The PDK used here is ASAP7 with modified .lib files: the timing, capacitance and power values were changed, while the .lef, .gds and wire RC files are unchanged. All results below are for the modified .lib, and differ from what the original PDK gives.

### src/rtl/adc_serial_capture.sv
// ============================================================================
// adc_serial_capture : SPI-style serial front end for a 12-bit ADC
// Revision 1.0
// ============================================================================
`default_nettype none
`timescale 1ns/1ps

module adc_serial_capture #(
  parameter int ADC_RES      = 12,
  parameter int FRAME_BITS   = 16,
  parameter int SCLK_DIV     = 4,
  parameter int QUIET_CYCLES = 8
) (
  input  logic               clk,
  input  logic               rstn,
  input  logic               enable,
  input  logic               adc_sdata,
  output logic               adc_cs_n,
  output logic               adc_sclk,
  output logic [ADC_RES-1:0] sample,
  output logic               sample_valid,
  output logic               lead_err,
  output logic               busy
);

  localparam int CNT_MAX = (SCLK_DIV > QUIET_CYCLES) ? SCLK_DIV : QUIET_CYCLES;
  localparam int CNT_W   = $clog2(CNT_MAX + 1);
  localparam int BIT_W   = $clog2(FRAME_BITS + 1);

  localparam logic [CNT_W-1:0] C_DIV_LAST   = CNT_W'(SCLK_DIV - 1);
  localparam logic [CNT_W-1:0] C_QUIET_LAST = CNT_W'(QUIET_CYCLES - 1);
  localparam logic [BIT_W-1:0] C_BITS_LAST  = BIT_W'(FRAME_BITS);

  typedef enum logic [2:0] {
    IDLE     = 3'd0,
    SETUP    = 3'd1,
    SHIFT_LO = 3'd2,
    SHIFT_HI = 3'd3,
    DONE     = 3'd4,
    QUIET    = 3'd5
  } state_t;

  state_t                  state_q, state_d;
  logic [CNT_W-1:0]        cnt_q, cnt_d;
  logic [BIT_W-1:0]        bit_q, bit_d;
  logic [FRAME_BITS-1:0]   shift_q, shift_d;
  logic                    cs_n_q, cs_n_d;
  logic                    sclk_q, sclk_d;
  logic [ADC_RES-1:0]      sample_q, sample_d;
  logic                    valid_q, valid_d;
  logic                    lead_q, lead_d;

  always_ff @(posedge clk or negedge rstn) begin
    if (!rstn) begin
      state_q  <= IDLE;
      cnt_q    <= '0;
      bit_q    <= '0;
      shift_q  <= '0;
      cs_n_q   <= 1'b1;
      sclk_q   <= 1'b1;
      sample_q <= '0;
      valid_q  <= 1'b0;
      lead_q   <= 1'b0;
    end else begin
      state_q  <= state_d;
      cnt_q    <= cnt_d;
      bit_q    <= bit_d;
      shift_q  <= shift_d;
      cs_n_q   <= cs_n_d;
      sclk_q   <= sclk_d;
      sample_q <= sample_d;
      valid_q  <= valid_d;
      lead_q   <= lead_d;
    end
  end

  always_comb begin
    state_d  = state_q;
    cnt_d    = cnt_q + 1'b1;
    bit_d    = bit_q;
    shift_d  = shift_q;
    cs_n_d   = cs_n_q;
    sclk_d   = sclk_q;
    sample_d = sample_q;
    valid_d  = 1'b0;
    lead_d   = lead_q;

    case (state_q)
      IDLE: begin
        cnt_d = '0;
        if (enable) begin
          state_d = SETUP;
          cs_n_d  = 1'b0;
        end
      end

      SETUP: begin
        if (cnt_q == C_DIV_LAST) begin
          state_d = SHIFT_LO;
          sclk_d  = 1'b0;
          cnt_d   = '0;
        end
      end

      SHIFT_LO: begin
        if (cnt_q == C_DIV_LAST) begin
          state_d = SHIFT_HI;
          sclk_d  = 1'b1;
          shift_d = {shift_q[FRAME_BITS-2:0], adc_sdata};
          bit_d   = bit_q + 1'b1;
          cnt_d   = '0;
        end
      end

      SHIFT_HI: begin
        if (cnt_q == C_DIV_LAST) begin
          cnt_d = '0;
          if (bit_q == C_BITS_LAST) begin
            state_d  = DONE;
            cs_n_d   = 1'b1;
            sample_d = shift_q[ADC_RES-1:0];
            lead_d   = |shift_q[FRAME_BITS-1:ADC_RES];
            valid_d  = 1'b1;
            bit_d    = '0;
          end else begin
            state_d = SHIFT_LO;
            sclk_d  = 1'b0;
          end
        end
      end

      // DONE is the first cs_n-high cycle, so it counts toward the quiet gap.
      DONE, QUIET: begin
        if (cnt_q == C_QUIET_LAST) begin
          state_d = enable ? SETUP : IDLE;
          cs_n_d  = !enable;
          cnt_d   = '0;
        end else begin
          state_d = QUIET;
        end
      end

      default: begin
        state_d = IDLE;
        cs_n_d  = 1'b1;
        sclk_d  = 1'b1;
        cnt_d   = '0;
      end
    endcase
  end

  assign adc_cs_n     = cs_n_q;
  assign adc_sclk     = sclk_q;
  assign sample       = sample_q;
  assign sample_valid = valid_q;
  assign lead_err     = lead_q;
  assign busy         = ~cs_n_q;

endmodule

`default_nettype wire

### config.mk
export PLATFORM = asap7
export DESIGN_NAME = adc_serial_capture
export DESIGN_NICKNAME = d
export VERILOG_FILES = /design/src/rtl/adc_serial_capture.sv
export SDC_FILE = /design/constraint.sdc
export NUM_CORES = 1
export LEC_CHECK = 0
export BUFFER_PORTS_ARGS = -buffer_cell BUFx2_ASAP7_75t_R
export CAP_MARGIN = 0
export CORE_AREA = 1 1 8.9 9.1
export CORNER = WC
export DETAILED_ROUTE_END_ITERATION = 8
export DIE_AREA = 0 0 9.9 10.1
export PLACE_DENSITY = 0.69
export REMOVE_ABC_BUFFERS = 1
export SLEW_MARGIN = 15
export SYNTH_ARGS = -nofsm -noshare
export SYNTH_HDL_FRONTEND = slang
export SYNTH_SLANG_ARGS = --single-unit
export WC_NLDM_LIB_FILES = /design/modified/asap7sc7p5t_AO_RVT_SS_nldm_211120.lib /design/modified/asap7sc7p5t_INVBUF_RVT_SS_nldm_220122.lib /design/modified/asap7sc7p5t_OA_RVT_SS_nldm_211120.lib /design/modified/asap7sc7p5t_SIMPLE_RVT_SS_nldm_211120.lib /design/modified/asap7sc7p5t_SEQ_RVT_SS_nldm_220123.lib
### constraint.sdc
# times in ps, capacitances in fF
create_clock -name clk -period 760 [get_ports clk]
set_clock_uncertainty 10 [all_clocks]
set_input_delay 114 -clock clk [delete_from_list [all_inputs] [get_ports clk]]
set_output_delay 114 -clock clk [all_outputs]
set_load 3 [all_outputs]
### asap7_excerpts/config.mk
# Excerpt of asap7/config.mk
# A value set with ?= is a default, which the design's own settings replace.
export DONT_USE_CELLS          = *x1p*_ASAP7* *xp*_ASAP7*
export DONT_USE_CELLS          += SDF* ICG*
export PLACE_DENSITY ?= 0.60
export MIN_ROUTING_LAYER       ?= M2
export MIN_CLK_ROUTING_LAYER   ?= M4
export MAX_ROUTING_LAYER       ?= M7
### asap7_excerpts/tech.lef
# Excerpt of asap7/lef/asap7_tech_1x_201209.lef
LAYER M2
  TYPE ROUTING ;
  DIRECTION HORIZONTAL ;
  WIDTH 0.018 ;
  PITCH 0.045 0.036 ;
END M2
LAYER M3
  TYPE ROUTING ;
  DIRECTION VERTICAL ;
  PITCH 0.036 ;
  WIDTH 0.018 ;
END M3
LAYER M4
  TYPE ROUTING ;
  DIRECTION HORIZONTAL ;
  PITCH 0.048 ;
  WIDTH 0.024 ;
END M4
LAYER M5
  TYPE ROUTING ;
  DIRECTION VERTICAL ;
  PITCH 0.048 ;
  WIDTH 0.024 ;
END M5
LAYER M6
  TYPE ROUTING ;
  DIRECTION HORIZONTAL ;
  PITCH 0.064 ;
  WIDTH 0.032 ;
END M6
LAYER M7
  TYPE ROUTING ;
  DIRECTION VERTICAL ;
  PITCH 0.064 ;
  WIDTH 0.032 ;
  TYPE ROUTING ;
  DIRECTION VERTICAL ;
END M7
# Excerpt of asap7/lef/asap7sc7p5t_28_R_1x_220121a.lef
SITE asap7sc7p5t
  CLASS CORE ;
  SIZE 0.054 BY 0.270 ;
END asap7sc7p5t
### asap7_excerpts/setRC.tcl
# Excerpt of asap7/setRC.tcl
# Resistance in kohm and capacitance in fF, per um of wire. Final timing uses extracted values instead.
set_layer_rc -layer M2 -resistance 4.62311E-02 -capacitance 1.84542E-01
set_layer_rc -layer M3 -resistance 3.63251E-02 -capacitance 1.53955E-01
set_layer_rc -layer M4 -resistance 2.03083E-02 -capacitance 1.89434E-01
set_layer_rc -layer M5 -resistance 1.93005E-02 -capacitance 1.71593E-01
set_layer_rc -layer M6 -resistance 1.18619E-02 -capacitance 1.76146E-01
set_layer_rc -layer M7 -resistance 1.25311E-02 -capacitance 1.47030E-01
set_wire_rc -signal -resistance 3.23151E-02 -capacitance 1.73323E-01
set_wire_rc -clock -resistance 5.13971E-02 -capacitance 1.44549E-01
### asap7_excerpts/modified/cells.lib
/* modified .lib: these are not the original PDK's values */
/* Excerpt of the modified library that the flow read. It holds, for a selection of cell families,
   the type with the most instances after synthesis (run 1). It also covers part of the worst setup
   path after synthesis (run 1). Delay tables are given for some arcs of that path, cut to the rows
   and columns near its slews and loads. Of an arc's conditions, only those that set its delay on
   the path are kept. Further tables are examples, with their first few index points only. All files
   have the units and conditions of the first. Other cells, attributes and tables are omitted. */
/* /design/modified/asap7sc7p5t_AO_RVT_SS_nldm_211120.lib (modified) */
library (asap7sc7p5t_AO_RVT_SS_nldm_211120) {
  delay_model : table_lookup;
  capacitive_load_unit (1,ff);
  leakage_power_unit : "1pW";
  time_unit : "1ps";
  voltage_unit : "1V";
  nom_voltage : 0.63;
  lu_table_template (delay_template_7x7_x1) {
    variable_1 : input_net_transition;
    variable_2 : total_output_net_capacitance;
  }
  power_lut_template (power_template_7x7_x1) {
    variable_1 : input_transition_time;
    variable_2 : total_output_net_capacitance;
  }
  cell (AOI21x1_ASAP7_75t_R) {
    area : 0.11664;
    leakage_power () {
      value : 1266.14;
    }
    pin (Y) {
      direction : output;
      function : "(!A1 * !B) + (!A2 * !B)";
      timing () {
        related_pin : "A1";
        timing_sense : negative_unate;
        timing_type : combinational;
        cell_rise (delay_template_7x7_x1) {
          index_1 ("5, 10, 20");
          index_2 ("0.36, 0.72");
          values ( \
            "10.4787, 12.6173", \
            "11.5131, 13.6673", \
            "13.4706, 15.7299" \
          );
        }
      }
      internal_power () {
        related_pin : "B";
        when : "(!A1 * !A2)";
        rise_power (power_template_7x7_x1) {
          index_1 ("5, 10, 20");
          index_2 ("0.36, 0.72");
          values ( \
            "0.214698, 0.217327", \
            "0.210998, 0.212392", \
            "0.206727, 0.2081" \
          );
        }
      }
    }
    pin (A1) {
      direction : input;
      capacitance : 1.11181;
      rise_capacitance : 1.10247;
      fall_capacitance : 1.11181;
    }
    pin (A2) {
      direction : input;
      capacitance : 0.95618;
      rise_capacitance : 0.95618;
      fall_capacitance : 0.953751;
    }
    pin (B) {
      direction : input;
      capacitance : 1.15166;
      rise_capacitance : 1.15166;
      fall_capacitance : 1.14938;
    }
  }
}
/* /design/modified/asap7sc7p5t_INVBUF_RVT_SS_nldm_220122.lib (modified) */
library (asap7sc7p5t_INVBUF_RVT_SS_nldm_211120) {
  lu_table_template (delay_template_7x7_x1) {
    variable_1 : input_net_transition;
    variable_2 : total_output_net_capacitance;
  }
  cell (BUFx3_ASAP7_75t_R) {
    area : 0.08748;
    leakage_power () {
      value : 2942;
    }
    pin (Y) {
      direction : output;
      function : "A";
      timing () {
        related_pin : "A";
        timing_sense : positive_unate;
        timing_type : combinational;
        cell_fall (delay_template_7x7_x1) {
          index_1 ("10, 20");
          index_2 ("5.76, 11.52");
          values ( \
            "20.9207, 26.8162", \
            "23.0869, 28.9873" \
          );
        }
      }
    }
    pin (A) {
      direction : input;
      capacitance : 0.675863;
      rise_capacitance : 0.675804;
      fall_capacitance : 0.675863;
    }
  }
  cell (INVx1_ASAP7_75t_R) {
    area : 0.04374;
    leakage_power () {
      value : 693.015;
    }
    pin (Y) {
      direction : output;
      function : "!A";
      timing () {
        related_pin : "A";
        timing_sense : negative_unate;
        timing_type : combinational;
        cell_rise (delay_template_7x7_x1) {
          index_1 ("5, 10");
          index_2 ("0.72, 1.44");
          values ( \
            "5.7629, 8.48151", \
            "6.78919, 9.52656" \
          );
        }
      }
    }
    pin (A) {
      direction : input;
      capacitance : 0.856574;
      rise_capacitance : 0.856574;
      fall_capacitance : 0.855606;
    }
  }
}
/* /design/modified/asap7sc7p5t_OA_RVT_SS_nldm_211120.lib (modified) */
library (asap7sc7p5t_OA_RVT_SS_nldm_211120) {
  lu_table_template (delay_template_7x7_x1) {
    variable_1 : input_net_transition;
    variable_2 : total_output_net_capacitance;
  }
  cell (OA211x2_ASAP7_75t_R) {
    area : 0.11664;
    leakage_power () {
      value : 1795.78;
    }
    pin (Y) {
      direction : output;
      function : "(A1 * B * C) + (A2 * B * C)";
      timing () {
        related_pin : "A1";
        timing_sense : positive_unate;
        timing_type : combinational;
        cell_rise (delay_template_7x7_x1) {
          index_1 ("5, 10, 20");
          index_2 ("1.44, 2.88");
          values ( \
            "29.8888, 35.0431", \
            "30.9849, 36.1266", \
            "33.3243, 38.4811" \
          );
        }
      }
    }
    pin (A1) {
      direction : input;
      capacitance : 0.475144;
      rise_capacitance : 0.472557;
      fall_capacitance : 0.475144;
    }
    pin (A2) {
      direction : input;
      capacitance : 0.505473;
      rise_capacitance : 0.505473;
      fall_capacitance : 0.505001;
    }
    pin (B) {
      direction : input;
      capacitance : 0.383189;
      rise_capacitance : 0.383189;
      fall_capacitance : 0.377932;
    }
    pin (C) {
      direction : input;
      capacitance : 0.393914;
      rise_capacitance : 0.393914;
      fall_capacitance : 0.386682;
    }
  }
}
/* /design/modified/asap7sc7p5t_SIMPLE_RVT_SS_nldm_211120.lib (modified) */
library (asap7sc7p5t_SIMPLE_RVT_SS_nldm_211120) {
  lu_table_template (delay_template_7x7_x1) {
    variable_1 : input_net_transition;
    variable_2 : total_output_net_capacitance;
  }
  power_lut_template (power_template_7x7_x1) {
    variable_1 : input_transition_time;
    variable_2 : total_output_net_capacitance;
  }
  cell (AND2x2_ASAP7_75t_R) {
    area : 0.08748;
    leakage_power () {
      value : 2055.2;
    }
    pin (Y) {
      direction : output;
      function : "(A * B)";
      timing () {
        related_pin : "A";
        timing_sense : positive_unate;
        timing_type : combinational;
        cell_rise (delay_template_7x7_x1) {
          index_1 ("5, 10");
          index_2 ("1.44, 2.88, 5.76");
          values ( \
            "25.2151, 30.271, 39.176", \
            "26.4858, 31.5392, 40.4504" \
          );
        }
      }
      internal_power () {
        related_pin : "B";
        rise_power (power_template_7x7_x1) {
          index_1 ("5, 10");
          index_2 ("1.44, 2.88, 5.76");
          values ( \
            "0.158287, 0.165184, 0.171309", \
            "0.156351, 0.162791, 0.169084" \
          );
        }
      }
    }
    pin (A) {
      direction : input;
      capacitance : 0.590695;
      rise_capacitance : 0.590695;
      fall_capacitance : 0.577043;
    }
    pin (B) {
      direction : input;
      capacitance : 0.647312;
      rise_capacitance : 0.646652;
      fall_capacitance : 0.647312;
    }
  }
  cell (NAND2x1_ASAP7_75t_R) {
    area : 0.08748;
    leakage_power () {
      value : 713.93;
    }
    pin (Y) {
      direction : output;
      function : "(!A) + (!B)";
      timing () {
        related_pin : "A";
        timing_sense : negative_unate;
        timing_type : combinational;
        cell_rise (delay_template_7x7_x1) {
          index_1 ("5, 10");
          index_2 ("0.72, 1.44");
          values ( \
            "9.20868, 12.1286", \
            "10.2202, 13.1652" \
          );
        }
      }
    }
    pin (A) {
      direction : input;
      capacitance : 1.11913;
      rise_capacitance : 1.11913;
      fall_capacitance : 1.07983;
    }
    pin (B) {
      direction : input;
      capacitance : 1.11858;
      rise_capacitance : 1.11847;
      fall_capacitance : 1.11858;
    }
  }
  cell (NOR2x1_ASAP7_75t_R) {
    area : 0.08748;
    leakage_power () {
      value : 1271.38;
    }
    pin (Y) {
      direction : output;
      function : "(!A * !B)";
      timing () {
        related_pin : "A";
        timing_sense : negative_unate;
        timing_type : combinational;
        cell_rise (delay_template_7x7_x1) {
          index_1 ("5, 10");
          index_2 ("0.72, 1.44, 2.88");
          values ( \
            "10.3191, 13.7602, 20.5672", \
            "11.5268, 14.9934, 21.8284" \
          );
        }
      }
    }
    pin (A) {
      direction : input;
      capacitance : 0.930803;
      rise_capacitance : 0.903961;
      fall_capacitance : 0.930803;
    }
    pin (B) {
      direction : input;
      capacitance : 0.946097;
      rise_capacitance : 0.946097;
      fall_capacitance : 0.944392;
    }
  }
  cell (OR2x2_ASAP7_75t_R) {
    area : 0.08748;
    pin (Y) {
      direction : output;
      function : "(A) + (B)";
      timing () {
        related_pin : "B";
        timing_sense : positive_unate;
        timing_type : combinational;
        cell_fall (delay_template_7x7_x1) {
          index_1 ("20, 40, 80");
          index_2 ("1.44, 2.88");
          values ( \
            "22.1131, 25.0966", \
            "25.6706, 28.6306", \
            "31.3109, 34.4033" \
          );
        }
      }
    }
    pin (A) {
      direction : input;
      capacitance : 0.610214;
      rise_capacitance : 0.599389;
      fall_capacitance : 0.610214;
    }
    pin (B) {
      direction : input;
      capacitance : 0.627999;
      rise_capacitance : 0.627999;
      fall_capacitance : 0.626701;
    }
  }
  cell (OR3x1_ASAP7_75t_R) {
    area : 0.08748;
    leakage_power () {
      value : 997.444;
    }
    pin (Y) {
      direction : output;
      function : "(A) + (B) + (C)";
    }
    pin (A) {
      direction : input;
      capacitance : 0.708441;
      rise_capacitance : 0.708441;
      fall_capacitance : 0.707486;
    }
    pin (B) {
      direction : input;
      capacitance : 0.659065;
      rise_capacitance : 0.650559;
      fall_capacitance : 0.659065;
    }
    pin (C) {
      direction : input;
      capacitance : 0.659737;
      rise_capacitance : 0.648212;
      fall_capacitance : 0.659737;
    }
  }
  cell (OR4x2_ASAP7_75t_R) {
    area : 0.11664;
    pin (Y) {
      direction : output;
      function : "(A) + (B) + (C) + (D)";
      timing () {
        related_pin : "D";
        timing_sense : positive_unate;
        timing_type : combinational;
        cell_fall (delay_template_7x7_x1) {
          index_1 ("10, 20, 40");
          index_2 ("1.44, 2.88");
          values ( \
            "40.8257, 45.0099", \
            "41.882, 46.0624", \
            "43.665, 47.841" \
          );
        }
      }
    }
    pin (A) {
      direction : input;
      capacitance : 0.712602;
      rise_capacitance : 0.712602;
      fall_capacitance : 0.708905;
    }
    pin (B) {
      direction : input;
      capacitance : 0.655021;
      rise_capacitance : 0.647585;
      fall_capacitance : 0.655021;
    }
    pin (C) {
      direction : input;
      capacitance : 0.651961;
      rise_capacitance : 0.643193;
      fall_capacitance : 0.651961;
    }
    pin (D) {
      direction : input;
      capacitance : 0.675038;
      rise_capacitance : 0.662983;
      fall_capacitance : 0.675038;
    }
  }
  cell (OR5x1_ASAP7_75t_R) {
    area : 0.11664;
    pin (Y) {
      direction : output;
      function : "(A) + (B) + (C) + (D) + (E)";
      timing () {
        related_pin : "D";
        timing_sense : positive_unate;
        timing_type : combinational;
        cell_fall (delay_template_7x7_x1) {
          index_1 ("5, 10, 20");
          index_2 ("0.72, 1.44, 2.88");
          values ( \
            "39.6412, 43.68, 50.0539", \
            "40.2821, 44.3215, 50.6935", \
            "41.3942, 45.4328, 51.8107" \
          );
        }
      }
    }
    pin (A) {
      direction : input;
      capacitance : 0.623145;
      rise_capacitance : 0.623145;
      fall_capacitance : 0.620459;
    }
    pin (B) {
      direction : input;
      capacitance : 0.560813;
      rise_capacitance : 0.552769;
      fall_capacitance : 0.560813;
    }
    pin (C) {
      direction : input;
      capacitance : 0.55882;
      rise_capacitance : 0.548348;
      fall_capacitance : 0.55882;
    }
    pin (D) {
      direction : input;
      capacitance : 0.560471;
      rise_capacitance : 0.548136;
      fall_capacitance : 0.560471;
    }
    pin (E) {
      direction : input;
      capacitance : 0.608454;
      rise_capacitance : 0.594844;
      fall_capacitance : 0.608454;
    }
  }
  cell (TIEHIx1_ASAP7_75t_R) {
    area : 0.04374;
    leakage_power () {
      value : 0.936672;
    }
    pin (H) {
      direction : output;
      function : "1";
    }
  }
  cell (XNOR2x2_ASAP7_75t_R) {
    area : 0.16038;
    leakage_power () {
      value : 2558.37;
    }
    pin (Y) {
      direction : output;
      function : "(A * B) + (!A * !B)";
    }
    pin (A) {
      direction : input;
      capacitance : 1.22698;
      rise_capacitance : 1.22587;
      fall_capacitance : 1.22698;
    }
    pin (B) {
      direction : input;
      capacitance : 1.16796;
      rise_capacitance : 1.16796;
      fall_capacitance : 1.05216;
    }
  }
  cell (XOR2x2_ASAP7_75t_R) {
    area : 0.16038;
    pin (Y) {
      direction : output;
      function : "(A * !B) + (!A * B)";
      timing () {
        related_pin : "B";
        timing_sense : negative_unate;
        timing_type : combinational;
        when : "A";
        cell_rise (delay_template_7x7_x1) {
          index_1 ("5, 10, 20, 40");
          index_2 ("1.44, 2.88");
          values ( \
            "47.5692, 53.4822", \
            "49.2642, 55.1825", \
            "52.7588, 58.6821", \
            "59.334, 65.2409" \
          );
        }
      }
    }
    pin (A) {
      direction : input;
      capacitance : 1.15227;
      rise_capacitance : 1.06557;
      fall_capacitance : 1.15227;
    }
    pin (B) {
      direction : input;
      capacitance : 1.22557;
      rise_capacitance : 1.22557;
      fall_capacitance : 1.21469;
    }
  }
}
/* /design/modified/asap7sc7p5t_SEQ_RVT_SS_nldm_220123.lib (modified) */
library (asap7sc7p5t_SEQ_RVT_SS_nldm_220123) {
  lu_table_template (delay_template_7x7) {
    variable_1 : input_net_transition;
    variable_2 : total_output_net_capacitance;
  }
  power_lut_template (passive_power_template_7x1) {
    variable_1 : input_transition_time;
  }
  cell (DFFASRHQNx1_ASAP7_75t_R) {
    area : 0.37908;
    leakage_power () {
      value : 4124.52;
    }
    pin (QN) {
      direction : output;
      function : "IQN";
      timing () {
        related_pin : "CLK";
        timing_sense : non_unate;
        timing_type : rising_edge;
        cell_fall (delay_template_7x7) {
          index_1 ("5, 10");
          index_2 ("2.88, 5.76");
          values ( \
            "62.3364, 74.6664", \
            "63.45, 75.7716" \
          );
        }
      }
    }
    pin (CLK) {
      direction : input;
      capacitance : 0.642293;
      rise_capacitance : 0.642293;
      fall_capacitance : 0.641426;
      internal_power () {
        when : "(!D * !RESETN * !SETN * !QN)";
        rise_power (passive_power_template_7x1) {
          index_1 ("5, 10, 20");
          values ( \
            "0.337506, 0.335007, 0.331048" \
          );
        }
      }
    }
    pin (D) {
      direction : input;
      capacitance : 0.78116;
      rise_capacitance : 0.78116;
      fall_capacitance : 0.772106;
    }
    pin (RESETN) {
      direction : input;
      capacitance : 1.04196;
      rise_capacitance : 1.04196;
      fall_capacitance : 1.03758;
    }
    pin (SETN) {
      direction : input;
      capacitance : 1.51909;
      rise_capacitance : 1.51909;
      fall_capacitance : 1.51833;
    }
    ff (IQN,IQNN) {
      clear : "!SETN";
      clocked_on : "CLK";
      next_state : "!D";
      preset : "!RESETN";
    }
  }
}
The following results are with the modified .lib, not the original.
Use of the excerpt's cells after synthesis (run 1):

Cells by type
* DFFASRHQNx1: number 44, area of all instances 16.680 sq um
* AOI21x1: number 29, area of all instances 3.383 sq um
* INVx1: number 22, area of all instances 0.962 sq um
* AND2x2: number 18, area of all instances 1.575 sq um
* OA211x2: number 8, area of all instances 0.933 sq um
* NAND2x1: number 7, area of all instances 0.612 sq um
* BUFx3: number 5, area of all instances 0.437 sq um
* OR3x1: number 5, area of all instances 0.437 sq um
* XNOR2x2: number 3, area of all instances 0.481 sq um
* XOR2x2: number 3, area of all instances 0.481 sq um
* OR4x2: number 3, area of all instances 0.350 sq um
* NOR2x1: number 3, area of all instances 0.262 sq um
* OR2x2: number 3, area of all instances 0.262 sq um
* OR5x1: number 1, area of all instances 0.117 sq um
* TIEHIx1: number 1, area of all instances 0.044 sq um
* other types (17): number 44, area of all instances 4.986 sq um
* all cells: number 199, area of all instances 32.003 sq um

Slew, load and delay along the worst setup path after synthesis (run 1):

Ideal clock, no wire load.

* path type: flip-flop to flip-flop
* clock arrival at the launching flip-flop: 0.0 ps

Arc by arc
* DFFASRHQNx1: pins CLK -> QN, edge in and out rise -> fall, slew at the input 0.0 ps, load 3.82 fF, cell delay 65.3 ps
* OR2x2: pins B -> Y, edge in and out fall -> fall, slew at the input 41.4 ps, load 2.27 fF, cell delay 27.6 ps
* OR5x1: pins D -> Y, edge in and out fall -> fall, slew at the input 12.6 ps, load 0.68 fF, cell delay 40.3 ps
* BUFx3: pins A -> Y, edge in and out fall -> fall, slew at the input 14.6 ps, load 8.56 fF, cell delay 24.8 ps
* OR4x2: pins D -> Y, edge in and out fall -> fall, slew at the input 20.8 ps, load 1.21 fF, cell delay 41.3 ps
* XOR2x2: pins B -> Y, edge in and out fall -> rise, slew at the input 15.2 ps, load 0.78 fF, cell delay 48.4 ps

* arrival: 247.6 ps
* required time: 729.2 ps
* slack: 481.6 ps

The following results are with the modified .lib, not the original.
==> results of run 1 <==
-- area by class of cell --
type / count / area [um^2] / share of cell area
well taps: 58 / 1.69 / 0.0462
inverters: 23 / 1.02 / 0.0279
multi-input cells: 120 / 13.2 / 0.359
repair buffers: 20 / 1.46 / 0.0398
clock buffers: 7 / 0.627 / 0.0171
tie cells: 44 / 1.92 / 0.0525
flip-flops and latches: 44 / 16.7 / 0.455
clock inverters: 1 / 0.0875 / 0.00239
-- critical path, delay by kind of cell (launching register included) --
family / cells / cell delay (ps)
XOR/XNOR: 1 / 49
buffers and inverters: 1 / 35
flip-flops: 1 / 111
AND/OR/NAND/NOR: 2 / 149
-- Yosys cell counts --
master | count | share of area
DFFASRHQNx1_ASAP7_75t_R | 44 | 0.52
AOI21x1_ASAP7_75t_R | 29 | 0.11
INVx1_ASAP7_75t_R | 22 | 0.030
AND2x2_ASAP7_75t_R | 18 | 0.049
AND4x1_ASAP7_75t_R | 15 | 0.048
OA211x2_ASAP7_75t_R | 8 | 0.029
NAND2x1_ASAP7_75t_R | 7 | 0.019
AO21x1_ASAP7_75t_R | 6 | 0.016
BUFx3_ASAP7_75t_R | 5 | 0.014
OR3x1_ASAP7_75t_R | 5 | 0.014
BUFx2_ASAP7_75t_R | 4 | 0.0091
AND3x1_ASAP7_75t_R | 3 | 0.0082
NOR2x1_ASAP7_75t_R | 3 | 0.0082
OR2x2_ASAP7_75t_R | 3 | 0.0082
OR4x2_ASAP7_75t_R | 3 | 0.011
XNOR2x2_ASAP7_75t_R | 3 | 0.015
XOR2x2_ASAP7_75t_R | 3 | 0.015
AND2x4_ASAP7_75t_R | 2 | 0.0091
AOI211x1_ASAP7_75t_R | 2 | 0.011
OAI21x1_ASAP7_75t_R | 2 | 0.0073
AND4x2_ASAP7_75t_R | 1 | 0.0036
AND5x2_ASAP7_75t_R | 1 | 0.0091
AO22x1_ASAP7_75t_R | 1 | 0.0041
AOI22x1_ASAP7_75t_R | 1 | 0.0046
BUFx12f_ASAP7_75t_R | 1 | 0.0082
BUFx4f_ASAP7_75t_R | 1 | 0.0036
INVx2_ASAP7_75t_R | 1 | 0.0018
OA21x2_ASAP7_75t_R | 1 | 0.0032
OAI22x1_ASAP7_75t_R | 1 | 0.0046
OR5x1_ASAP7_75t_R | 1 | 0.0036
OR5x2_ASAP7_75t_R | 1 | 0.0041
TIEHIx1_ASAP7_75t_R | 1 | 0.0014
-- registers in the layout (all words and copies together), names as in the netlist --
| name | flops |
|---|---|
| state_q | 3 |
| adc_cs_n | 1 |
| sample | 12 |
| adc_sclk | 1 |
| cnt_q | 4 |
| sample_valid | 1 |
| shift_q | 16 |
| lead_err | 1 |
| bit_q | 5 |
-- routing by layer --
layer  vias up  GRT usage  share of wire
M7           -          0              0
M6           0          0              0
M5           0     0.0198          0.033
M4          16     0.0199          0.082
M3          86      0.130           0.50
M2        1094      0.139           0.39
M1         754          -              -
-- through the flow --
step	cell area, um^2	util
after floorplan	32.8	-
after global placement	35.9	0.586
after detailed placement	35.9	0.586
after CTS	36.6	0.598
after global routing	36.6	0.598
final	36.6	0.598
-- cells by family (layout without fill, tap and decap cells) --
kind of cell    after synthesis  after routing  share of synthesized area
simple gates                 63             63                      0.195
xor+xnor                      6              6                     0.0301
compound gates               51             51                      0.186
other cells                   1             44                    0.00137
flops                        44             44                      0.521
buf+inv                      34             51                     0.0665
-- power by group through the flow --
stage	clock network [mW]	logic [mW]	registers, mW
floorplan	0	0.0669	0.133
CTS	0.0348	0.0766	0.133
global route	0.0364	0.0796	0.135
finish	0.0342	0.0765	0.133
global placement	0	0.0759	0.136
detailed placement	0	0.0766	0.136
-- worst max path at each step --
stage               startpoint        to  slack, ps
floorplan           state_q[2]  bit_q[3]        412
global placement    state_q[2]  bit_q[3]        392
detailed placement  state_q[2]  bit_q[3]        390
CTS                 state_q[2]  bit_q[3]        383
global route        state_q[2]  bit_q[3]        375
finish              state_q[2]  bit_q[3]        383
==> results list, run 1 <==
- Io pins: 21
- Synth Instances: ~200
* Pin count of the biggest net entering global routing: 45
- Number of antenna-violating nets in the routed design: 0
- On the final layout, the worst hold slack is ~43 ps.
- Setup repair after global routing missed its margin: no
* Final setup violating endpoints: 0
* Switching power summed over all nets: around 0.084 mW
- Setup Fix Bufs, Post-CTS: 0
* Number of warnings issued by yosys: 1
* Internal power consumption: ~0.16 mW
- STA classifies the critical path startpoint as a register.
* Die Footprint: 100 um^2
- Number of hold violations in the final report: 0
- Vias: a little under 2,000
* M2 layer wirelength in the final routing: 189 um
* Clk sink count: 44
* Power Total: 0.244 mW
* Max-capacitance violation count: 0
* Minimum clock period after layout: 377 ps
* Static power due to leakage: around 340 nW
- Amount of wire on M3 after detailed routing: 243 um
- Hold repair after CTS inserted 0 buffers.
- 0 antenna diodes ended up in the layout.
- Gr ovfl total: 0
* Global-route wire length before repair: roughly 810 um
- The via count of the first global-routing pass came to between 1,500 and 2,000.
* Number of cells upsized or downsized after cts: 0
- Wire segments on M4 add up to roughly 40 um in the final route.
* Detailed placement HPWL: 339 um
- The synthesized netlist contains 32 unique library cells.
- The first routing iteration left between 40 and 50 violations.
- CTS placed an instance of BUFx2_ASAP7_75t_R at the clock tree root.
- Gpl congestion: roughly 0.53
- At the pin with the least slew margin, the transition time is roughly 240 ps.
* Switching share of power: 0.345
- After detailed placement, the design holds a cell count of slightly above 300.
* Clock Pin Slew Worst Setup and Hold Paths: around 48 ps
* Highest-count cells in the layout ignoring fill and taps: DFFASRHQNx1_ASAP7_75t_R (44), TIEHIx1_ASAP7_75t_R (44), AOI21x1_ASAP7_75t_R (29), BUFx2_ASAP7_75t_R (25), INVx1_ASAP7_75t_R (22)
- Max Transition Viols Final: 0
- Area of the mapped netlist: 32.0 um^2
* Proportion of power drawn by flip-flops and latches: 0.547
- At the later pin of the worst-skew pair, clock insertion delay measures approximately 52 ps.
- For hold timing, the worst endpoint is bit_q[4].
- In the global route stage, overall resource usage came out at 0.0630.
* Final cell count without fillers: 317
- Worst ir drop on vdd: 1.65 mV
- In this run the most critical hold path is launched from bit_q[4].
- Min setup slack post-route: roughly 380 ps
- The floorplan step set the die height to 10.1 um.
- Along the worst path, the maximum fanout reaches 19.
- The worst setup path is captured at a register.
- R2R Setup Slk: approximately 380 ps
* Rel. slew slack: 0.242
- Dividing the detail-routed wire length by the instance count gives approximately 1.5 um.
- The filler cells instantiated in the layout total 336.
* Signed area change from the synthesized netlist to the final layout: 14.5%
* Count of port buffers added during placement: 20
- Of the cells placed in the final design, the portion with a size suffix greater than 1 is 0.282.
- Counting along the longest clock path gives a buffer depth of 2.
- After floorplanning, the core was divided into 29 placement rows.
- Number of cells on the worst reg-to-reg path: 4
- The signal on the critical path passes through INVx1, OR5x1, OR4x2, XOR2x2.
- Power share of the clock group: 0.140
- Wire length reported by the detailed router: about 500 um
- Data required time of the critical path: approximately 780 ps
- For this run, the slowest stage of the critical path takes between 100 and 150 ps.
- Worst Path Arrival: 401 ps
- Combinational cell fraction of total power: 0.313
- For this configuration, the core starts out at a cell density of 0.522.
* Sequential share of the synthesized area: 0.521
* CTS tree: done
- The largest individual stage delay along the critical path comes from the cell DFFASRHQNx1_ASAP7_75t_R.
* Pre-CTS setup slack: about 390 ps
* Layout Nets: 262
- Path category of the worst min-delay check: register to register
- Maximum achievable frequency: 2.65 GHz
* Reg2reg end: bit_q[3]
- Power density over the cells: ~6700 mW/mm^2
- In this run, CTS created clock tree buffers numbering 5.
- The floorplan step set the die width to between 9 and 10 um.
- The run finished with clean final reports.
- In the final timing run, aggregate negative setup slack is 0 ps.
- The first detailed-routing pass ran for 4 iterations.
- Placeable Area: ~61 um^2
- Post-synthesis area per instance: between 0.15 and 0.2 um^2
- DR DRC count: 0
- The H-tree was split into 2 levels.
* Flop and latch count out of synthesis: 44
- After detailed routing, the number of vias per cell comes to 6.15.
- Part of the cycle the worst path needs: 0.497
* R2r startpoint: state_q[2]
- The worst setup path is of the register to register kind.
- Min-Delay Path Depth: 1
Power figures use the tool's default switching activity.
==> run 2, diff against run 1 <==
ABC_AREA = 1   (was unset)
CORE_AREA = 1 1 9.2 9.4   (was 1 1 8.9 9.1)
DIE_AREA = 0 0 10.2 10.4   (was 0 0 9.9 10.1)
PLACE_DENSITY = 0.7   (was 0.69)
clock period = 320 ps   (was 760 ps; I/O delays follow)
The following results are with the modified .lib, not the original.
==> run 2 against run 1 <==
Die area is 6.1% higher. Setup slack worse by 330 ps. Critical path type unchanged. Sequential share of layout area is 3.0 points lower.
==> results list, run 2 <==
- The flow ran to the end, and the final reports show no timing, DRC or antenna violations.
- The cell family contributing the most delay on the critical path is flip-flops.
- Ranked by flip-flop count, first place goes to shift_q.
- Data arrives at the worst endpoint at 296 ps.
* Max Transition Viols Final: 0
- The routed design has between 400 and 500 um of wire.
- CTS tree: done
* Category of the critical setup timing path: register to register
- Detailed routing inserted a total of 2,027 vias.
- In the synthesized netlist the async set-or-reset flop fraction comes to 1.00.
* Highest-count cells in the layout ignoring fill and taps: INVx1_ASAP7_75t_R (49), DFFASRHQNx1_ASAP7_75t_R (44), TIEHIx1_ASAP7_75t_R (44), NAND2x1_ASAP7_75t_R (31), BUFx2_ASAP7_75t_R (25)
* M4 wire length: 29 um
* R2r startpoint: state_q[1]
- Crit-path slowest cell: DFFASRHQNx1_ASAP7_75t_R
* Most common cell after layout, fill and taps aside: INVx1_ASAP7_75t_R
- Io pins: 21
- Setup repair after global routing missed its margin: no
* Data required time of the critical path: 344 ps
* Cell accounting for the most synthesized area: DFFASRHQNx1_ASAP7_75t_R
- Number of warnings issued by yosys: 1
- Buffers inserted during clock tree synthesis total 5.
- For the pin with the worst max-slew slack, the measured transition is between 100 and 150 ps.
- Dividing the detail-routed wire length by the instance count gives roughly 1.3 um.
* Cell types with the highest counts after synthesis: INVx1_ASAP7_75t_R (49), DFFASRHQNx1_ASAP7_75t_R (44), NAND2x1_ASAP7_75t_R (31)
* Top-count cell post-synth: INVx1_ASAP7_75t_R
- Count of port buffers added during placement: 20
* Pin count of the biggest net entering global routing: 34
- The detailed router put a total of 188 um of wire on M2.
* Total negative setup slack: 0 ps
* Starting density of the core: 0.514
- After floorplanning, the core was divided into 30 placement rows.
* Multi-input logic area: roughly 14 um^2
* Max reg flops: 16
- Max-capacitance violation count: 0
- The share of synthesized area in the top cell type comes to 0.491.
- Crit start category: register
- In the global route stage, overall resource usage came out at 0.0584.
* Top flip-flop cell by instance count after synthesis: DFFASRHQNx1_ASAP7_75t_R
- Final setup violating endpoints: 0
- Maximum achievable frequency: 3.67 GHz
- Area of the mapped netlist: roughly 34 um^2
* DR DRC count: 0
* Number of antenna-violating nets in the routed design: 0
- In the detailed route, the total length drawn on M3 is approximately 230 um.
- The via count of the first global-routing pass was 1,873.
- Worst ir drop on vdd: 1.86 mV
- Combined flip-flop and latch cell area: between 15 and 20 um^2
- Gr ovfl total: 0
* Detailed placement HPWL: 347 um
- Chip Width: ~10 um
- Quantity of hold-fixing buffers added after cts: 0
- Post-synthesis area per instance: around 0.14 um^2
- In this design, the stage delay of the slowest critical-path cell is around 82 ps.
- The pre-antenna-repair detailed-routing pass consisted of 3 iterations.
- Synthesis instantiated 26 different standard cells from the library.
- Cell at the root of the clock tree: BUFx2_ASAP7_75t_R
- Crit path buf inv count: 2
* Number of DRC markers in iteration 0: ~40
* # fillers: 383
- Once placement finished, the instance area stood at 38.7 um^2.
- Power spread over the standard cell area amounts to roughly 5300 mW/mm^2.
- Static power due to leakage: roughly 370 nW
- Dividing the final minimum period by the clock period gives 0.851.
- Number of H-tree branching levels: 2
- Number of hold violations in the final report: 0
* Area of all placed cells without fillers: 39.2 um^2
- No sink is reached through more buffers than the 2 on the longest clock path.
- Path category of the worst min-delay check: input pin to asynchronous set/reset pin
* Kind of capture point of the worst setup path: register
- The area growth from synthesis to layout is 15.5%.
* Number of diodes: 0
- The die covers around 110 um^2.
- The critical path starts at state_q[1].
* Layout Nets: roughly 310
- In this run the tightest slew margin relative to its limit is 0.608.
- The highest metal layer carrying signal wires in the routed design is M5.
- In this run the vertical extent of the chip is roughly 10 um.
- Flop and latch count out of synthesis: between 40 and 50
- Ordered list of cells on the worst path: INVx2, NAND2x1, OR3x2, BUFx5, NOR2x1, AO21x1
- By area the synthesized netlist is led by DFFASRHQNx1_ASAP7_75t_R (49%), NAND2x1_ASAP7_75t_R (8.0%), OAI21x1_ASAP7_75t_R (7.6%).
- In the final layout, the share of cells above drive strength 1 is 0.231.
- The worst register-to-register path ends at shift_q[9].
* Global-route wire length before repair: 806 um
- Clk sink count: between 40 and 50
- Using the TritonRoute via totals, the vias-per-cell ratio works out to ~5.6.
- Along the worst path, the maximum fanout reaches 33.
- Source-to-sink clock delay at the later pin of the worst-skew pair: between 50 and 60 ps
- Share of the core filled with cells in the final layout: 0.593
- In this run the post-CTS setup repair buffer count came out at 0.
* Number of cells on the worst reg-to-reg path: 6
* Synth Instances: roughly 240
* Sequential share of the synthesized area: 0.491
* Number of cells upsized or downsized after cts: 0
- Placeable Area: ~66 um^2
* Minimum clock period after layout: 272 ps
- Gpl congestion: 0.534
* R2R Setup Slk: about 48 ps
* Clock Pin Slew Worst Setup and Hold Paths: 46 ps
## run 2: cell count changes in the layout (fill, tap and decap cells not counted), moves of 6 or more
| cell | before | now |
|---|---|---|
| OA211x2_ASAP7_75t_R | 8 | 2 |
| NAND2x1_ASAP7_75t_R | 7 | 31 |
| INVx1_ASAP7_75t_R | 22 | 49 |
| AND4x1_ASAP7_75t_R | 15 | 0 |
| NAND2x2_ASAP7_75t_R | 0 | 11 |
| AOI21x1_ASAP7_75t_R | 29 | 0 |
| NOR2x1_ASAP7_75t_R | 3 | 20 |
| AND2x2_ASAP7_75t_R | 18 | 0 |
| AO21x2_ASAP7_75t_R | 0 | 12 |
| OAI21x1_ASAP7_75t_R | 2 | 22 |
## run 2: cell type report
| type | count | area share |
|---|---|---|
| clock inverters | 2 | 0.00372 |
| inverters | 52 | 0.0592 |
| multi-input cells | 133 | 0.362 |
| flip-flops and latches | 44 | 0.426 |
| repair buffers | 23 | 0.0461 |
| tie cells | 44 | 0.0491 |
| well taps | 60 | 0.0446 |
| clock buffers | 5 | 0.00930 |
## run 2: stage by stage
step	hold WS (ps)	instances	power (mW)	setup WS (ps)
floorplan	12.3	273	0.137	37.7
global placement	42.5	356	0.142	60.9
detailed placement	42.8	356	0.142	58.4
CTS	5.12	363	0.207	52.8
global route	5.94	363	0.211	44.9
finish	6.09	363	0.206	47.6
## run 2: how the worst max path moves through the flow
stage                  to  slack [ps]  cells past startpoint
2_1_floorplan    lead_err          38                      6
3_3_place_gp   shift_q[9]          61                      6
3_5_place_dp   shift_q[9]          58                      6
4_1_cts        shift_q[9]          53                      6
5_1_grt        shift_q[9]          45                      6
6_report       shift_q[9]          48                      6
## run 2: power by group
| part | switching [mW] | total [mW] | leakage [nW] | internal [mW] |
|---|---|---|---|---|
| Sequential | 0.000759 | 0.127 | 93.8 | 0.126 |
| Combinational | 0.00876 | 0.0109 | 271 | 0.00191 |
| Clock | 0.0526 | 0.0685 | 6.98 | 0.0159 |
| Total | 0.0621 | 0.206 | 372 | 0.144 |
## run 2: layer usage
metal / track usage / vias up
M2: 0.139 / 1130
M4: 0.0197 / 19
M7: 0 / -
M1: - / 806
M5: 0.0149 / 0
M6: 0 / 0
M3: 0.114 / 72
## run 2: cell families (layout without fill, tap and decap cells)
logic type,after synthesis,count (layout),share of synthesized area
other,1,44,0.00129
buffers and inverters,57,82,0.0889
AOI/OAI and AO/OA,48,48,0.156
and+or+nand+nor,85,85,0.262
DFF,44,44,0.491
==> run 3, diff against run 2 <==
CORE_AREA = 1 1 9.1 9.3   (was 1 1 9.2 9.4)
DIE_AREA = 0 0 10.1 10.3   (was 0 0 10.2 10.4)
PLACE_DENSITY = 0.72   (was 0.7)
The following results are with the modified .lib, not the original.
==> run 3 against run 2 <==
Sequential share of layout area down 0.14 points. Flip-flop and latch count unchanged. Non-clock buffer count stayed put. Critical path type unchanged. Clock power is 7.0% higher. Combinational power is essentially flat. Largest cell class unchanged. Global-route usage is 0.47 points higher.
==> results list, run 3 (synthesized netlist as in run 2, its figures left out) <==
- R2r startpoint: state_q[1]
* Rel. slew slack: 0.556
- Most common cell after layout, fill and taps aside: INVx1_ASAP7_75t_R
- Clk sink count: 44
- M2 layer wirelength in the final routing: between 150 and 200 um
* Worst slew pin tran: approximately 140 ps
* Number of diodes: 0
* DR DRC count: 0
- Adding up every negative setup slack in the final design gives 0 ps.
* Ratio of routed vias to standard cells: roughly 5.6
- Once the clock tree was built, the setup fixing pass inserted 0 buffers.
- Power comes to ~0.21 mW.
- Buffers from clock root to sink, at most: 2
- In this run the power density over the cells is about 5400 mW/mm^2.
- Amount of wire on M3 after detailed routing: between 200 and 250 um
- Die Footprint: around 100 um^2
- Summed over all nets, wire length on M4 after detailed routing comes to 33 um.
- Count of port buffers added during placement: 20
- The final layout contains around 310 nets.
* Fraction of final layout cells sized beyond drive strength 1: 0.234
- In this run the worst hold path is classified as input pin to register.
* Wire length reported by the detailed router: 482 um
* Gr ovfl total: 0
- Cell at the root of the clock tree: BUFx2_ASAP7_75t_R
- The share of total power dissipated in the clock network is 0.348.
- STA classifies the critical path endpoint as a register.
- STA classifies the critical path startpoint as a register.
- The share of total power dissipated in combinational logic is 0.053.
- The number of buffers and inverters on the critical path is 2.
- In the final layout, flip-flops and latches occupy between 15 and 20 um^2.
* Highest-count cells in the layout ignoring fill and taps: INVx1_ASAP7_75t_R (49), DFFASRHQNx1_ASAP7_75t_R (44), TIEHIx1_ASAP7_75t_R (44), NAND2x1_ASAP7_75t_R (31), BUFx2_ASAP7_75t_R (25)
- Vias: between 2,000 and 2,500
* Reg2reg end: shift_q[8]
- Internal power comes to approximately 0.14 mW.
- Detailed placement HPWL: 372 um
- In the finished design, the share of the clock period the worst path needs comes to 0.847.
- In this run the remaining antenna-violating nets after routing total 0.
- Final setup violating endpoints: 0
- Max FO, Critical Path: 30
* Site Rows: 30
- Number of DRC markers in iteration 0: 21
- Quantity of hold-fixing buffers added after cts: 0
* Worst-case hold path end point: shift_q[0]
- Max-capacitance violation count: 0
- Signed area change from the synthesized netlist to the final layout: 15.9%
- The via count of the first global-routing pass was about 2,000.
- The register with the most flip-flops in the layout has 16 of them.
- # fillers: between 300 and 400
- Hold path startpoint: adc_sdata
- Clock-pin slew was measured on the worst setup and hold paths at 50 ps.
- The largest single stage delay on the critical path is about 80 ps.
* R2R Setup Slk: just under 50 ps
- Switching share of power: 0.312
- Proportion of power drawn by flip-flops and latches: 0.599
* Category of the critical setup timing path: register to register
* Static power due to leakage: approximately 380 nW
* Data required time of the critical path: between 300 and 400 ps
- The worst path needs about 270 ps of the cycle, external delays included.
- Pin count of the biggest net entering global routing: 31
* DIE HEIGHT: 10.3 um
- The first global-routing pass estimated 870 um of wire.
- Average wire length per cell after detail routing: between 1 and 1.5 um
- Clock tree synthesis inserted a total of 5 buffers.
- The final number of hold-violating endpoints was 0.
- Number of cells upsized or downsized after cts: 0
* Starting density of the core: 0.521
- Largest register by flop count: shift_q
- Io pins: 21
- GRT Resource Usage Total: 0.0632
- Worst Path Arrival: slightly below 300 ps
- Maximum achievable frequency: 3.69 GHz
* Setup repair after global routing missed its margin: no
- Dominant delay contributor by cell family on the critical path: flip-flops
- Chip Width: just over 10 um
- After floorplanning, the core was sized to cover 65.2 um^2.
- CTS tree: done
- Summed over all nets, the switching power comes to 0.0658 mW.
* Max Transition Viols Final: 0
- Ordered list of cells on the worst path: INVx2, NAND2x1, OR3x2, BUFx6f, NOR2x1, AO21x1
* Source-to-sink clock delay at the later pin of the worst-skew pair: between 50 and 60 ps
* Crit-path slowest cell: DFFASRHQNx1_ASAP7_75t_R
- VDD sags by at most roughly 1.5 mV.
- Multi-input logic area: about 14 um^2
* Number of cells on the worst reg-to-reg path: 6
- Min-Delay Path Depth: 2
- The flow ran to the end, and the final reports show no timing, DRC or antenna violations.
* Number of H-tree branching levels: 2
* Gpl congestion: around 0.54
* Initial DRT Pass Iterations: 4
## run 3: cell count changes in the layout (fill, tap and decap cells not counted), sizes merged
cell  previous run  this run
INV             54        55
## run 3: worst register-to-register path: cells and delay by family, from the launching register on
kind / cells / stage delay, ps
AOI/OAI and AO/OA: 1 / 23
DFF: 1 / 82
and+or+nand+nor: 3 / 85
buffers and inverters: 2 / 52
## run 3: through the flow
| step | hold slack, ps | utilization | std cells | setup WS (ps) | instance area (um^2) |
|---|---|---|---|---|---|
| floorplan | 12.3 | - | 273 | 37.7 | 35.1 |
| global placement | 42.6 | 0.594 | 356 | 62.2 | 38.7 |
| detailed placement | 42.8 | 0.594 | 356 | 60.8 | 38.7 |
| CTS | 4.86 | 0.603 | 364 | 53.3 | 39.3 |
| global route | 3.21 | 0.603 | 364 | 43.3 | 39.3 |
| finish | 5.62 | 0.603 | 364 | 48.9 | 39.3 |
## run 3: layout make-up
type / count / area share
Inverter: 52 / 0.0590
Sequential cell: 44 / 0.424
Clock inverter: 3 / 0.00556
Timing Repair Buffer: 23 / 0.0475
Tap cell: 60 / 0.0445
Multi-Input combinational cell: 133 / 0.361
Tie cell: 44 / 0.0489
Clock buffer: 5 / 0.00927
## run 3: how the worst max path moves through the flow
stage                from          to  slack (ps)  depth (start not counted)
2_1_floorplan  state_q[2]    lead_err          38                          6
6_report       state_q[1]  shift_q[8]          49                          6
3_3_place_gp   state_q[1]  shift_q[9]          62                          6
3_5_place_dp   state_q[1]  shift_q[8]          61                          6
4_1_cts        state_q[1]  shift_q[8]          53                          6
5_1_grt        state_q[1]  shift_q[8]          43                          6
## run 3: layer usage
layer / vias to the layer above / GRT usage / part of all wire
M7: - / 0 / 0
M6: 0 / 0 / 0
M5: 0 / 0.0167 / 0.023
M3: 73 / 0.121 / 0.49
M4: 19 / 0.0215 / 0.068
M1: 807 / - / -
M2: 1136 / 0.152 / 0.41
## run 3: power by group through the flow
stage / Sequential, mW / Clock, mW / Combinational, mW
6_report: 0.126 / 0.0733 / 0.0112
5_1_grt: 0.126 / 0.0782 / 0.0119
4_1_cts: 0.126 / 0.0745 / 0.0111
3_5_place_dp: 0.131 / 0 / 0.0110
3_3_place_gp: 0.131 / 0 / 0.0110
2_1_floorplan: 0.131 / 0 / 0.00642
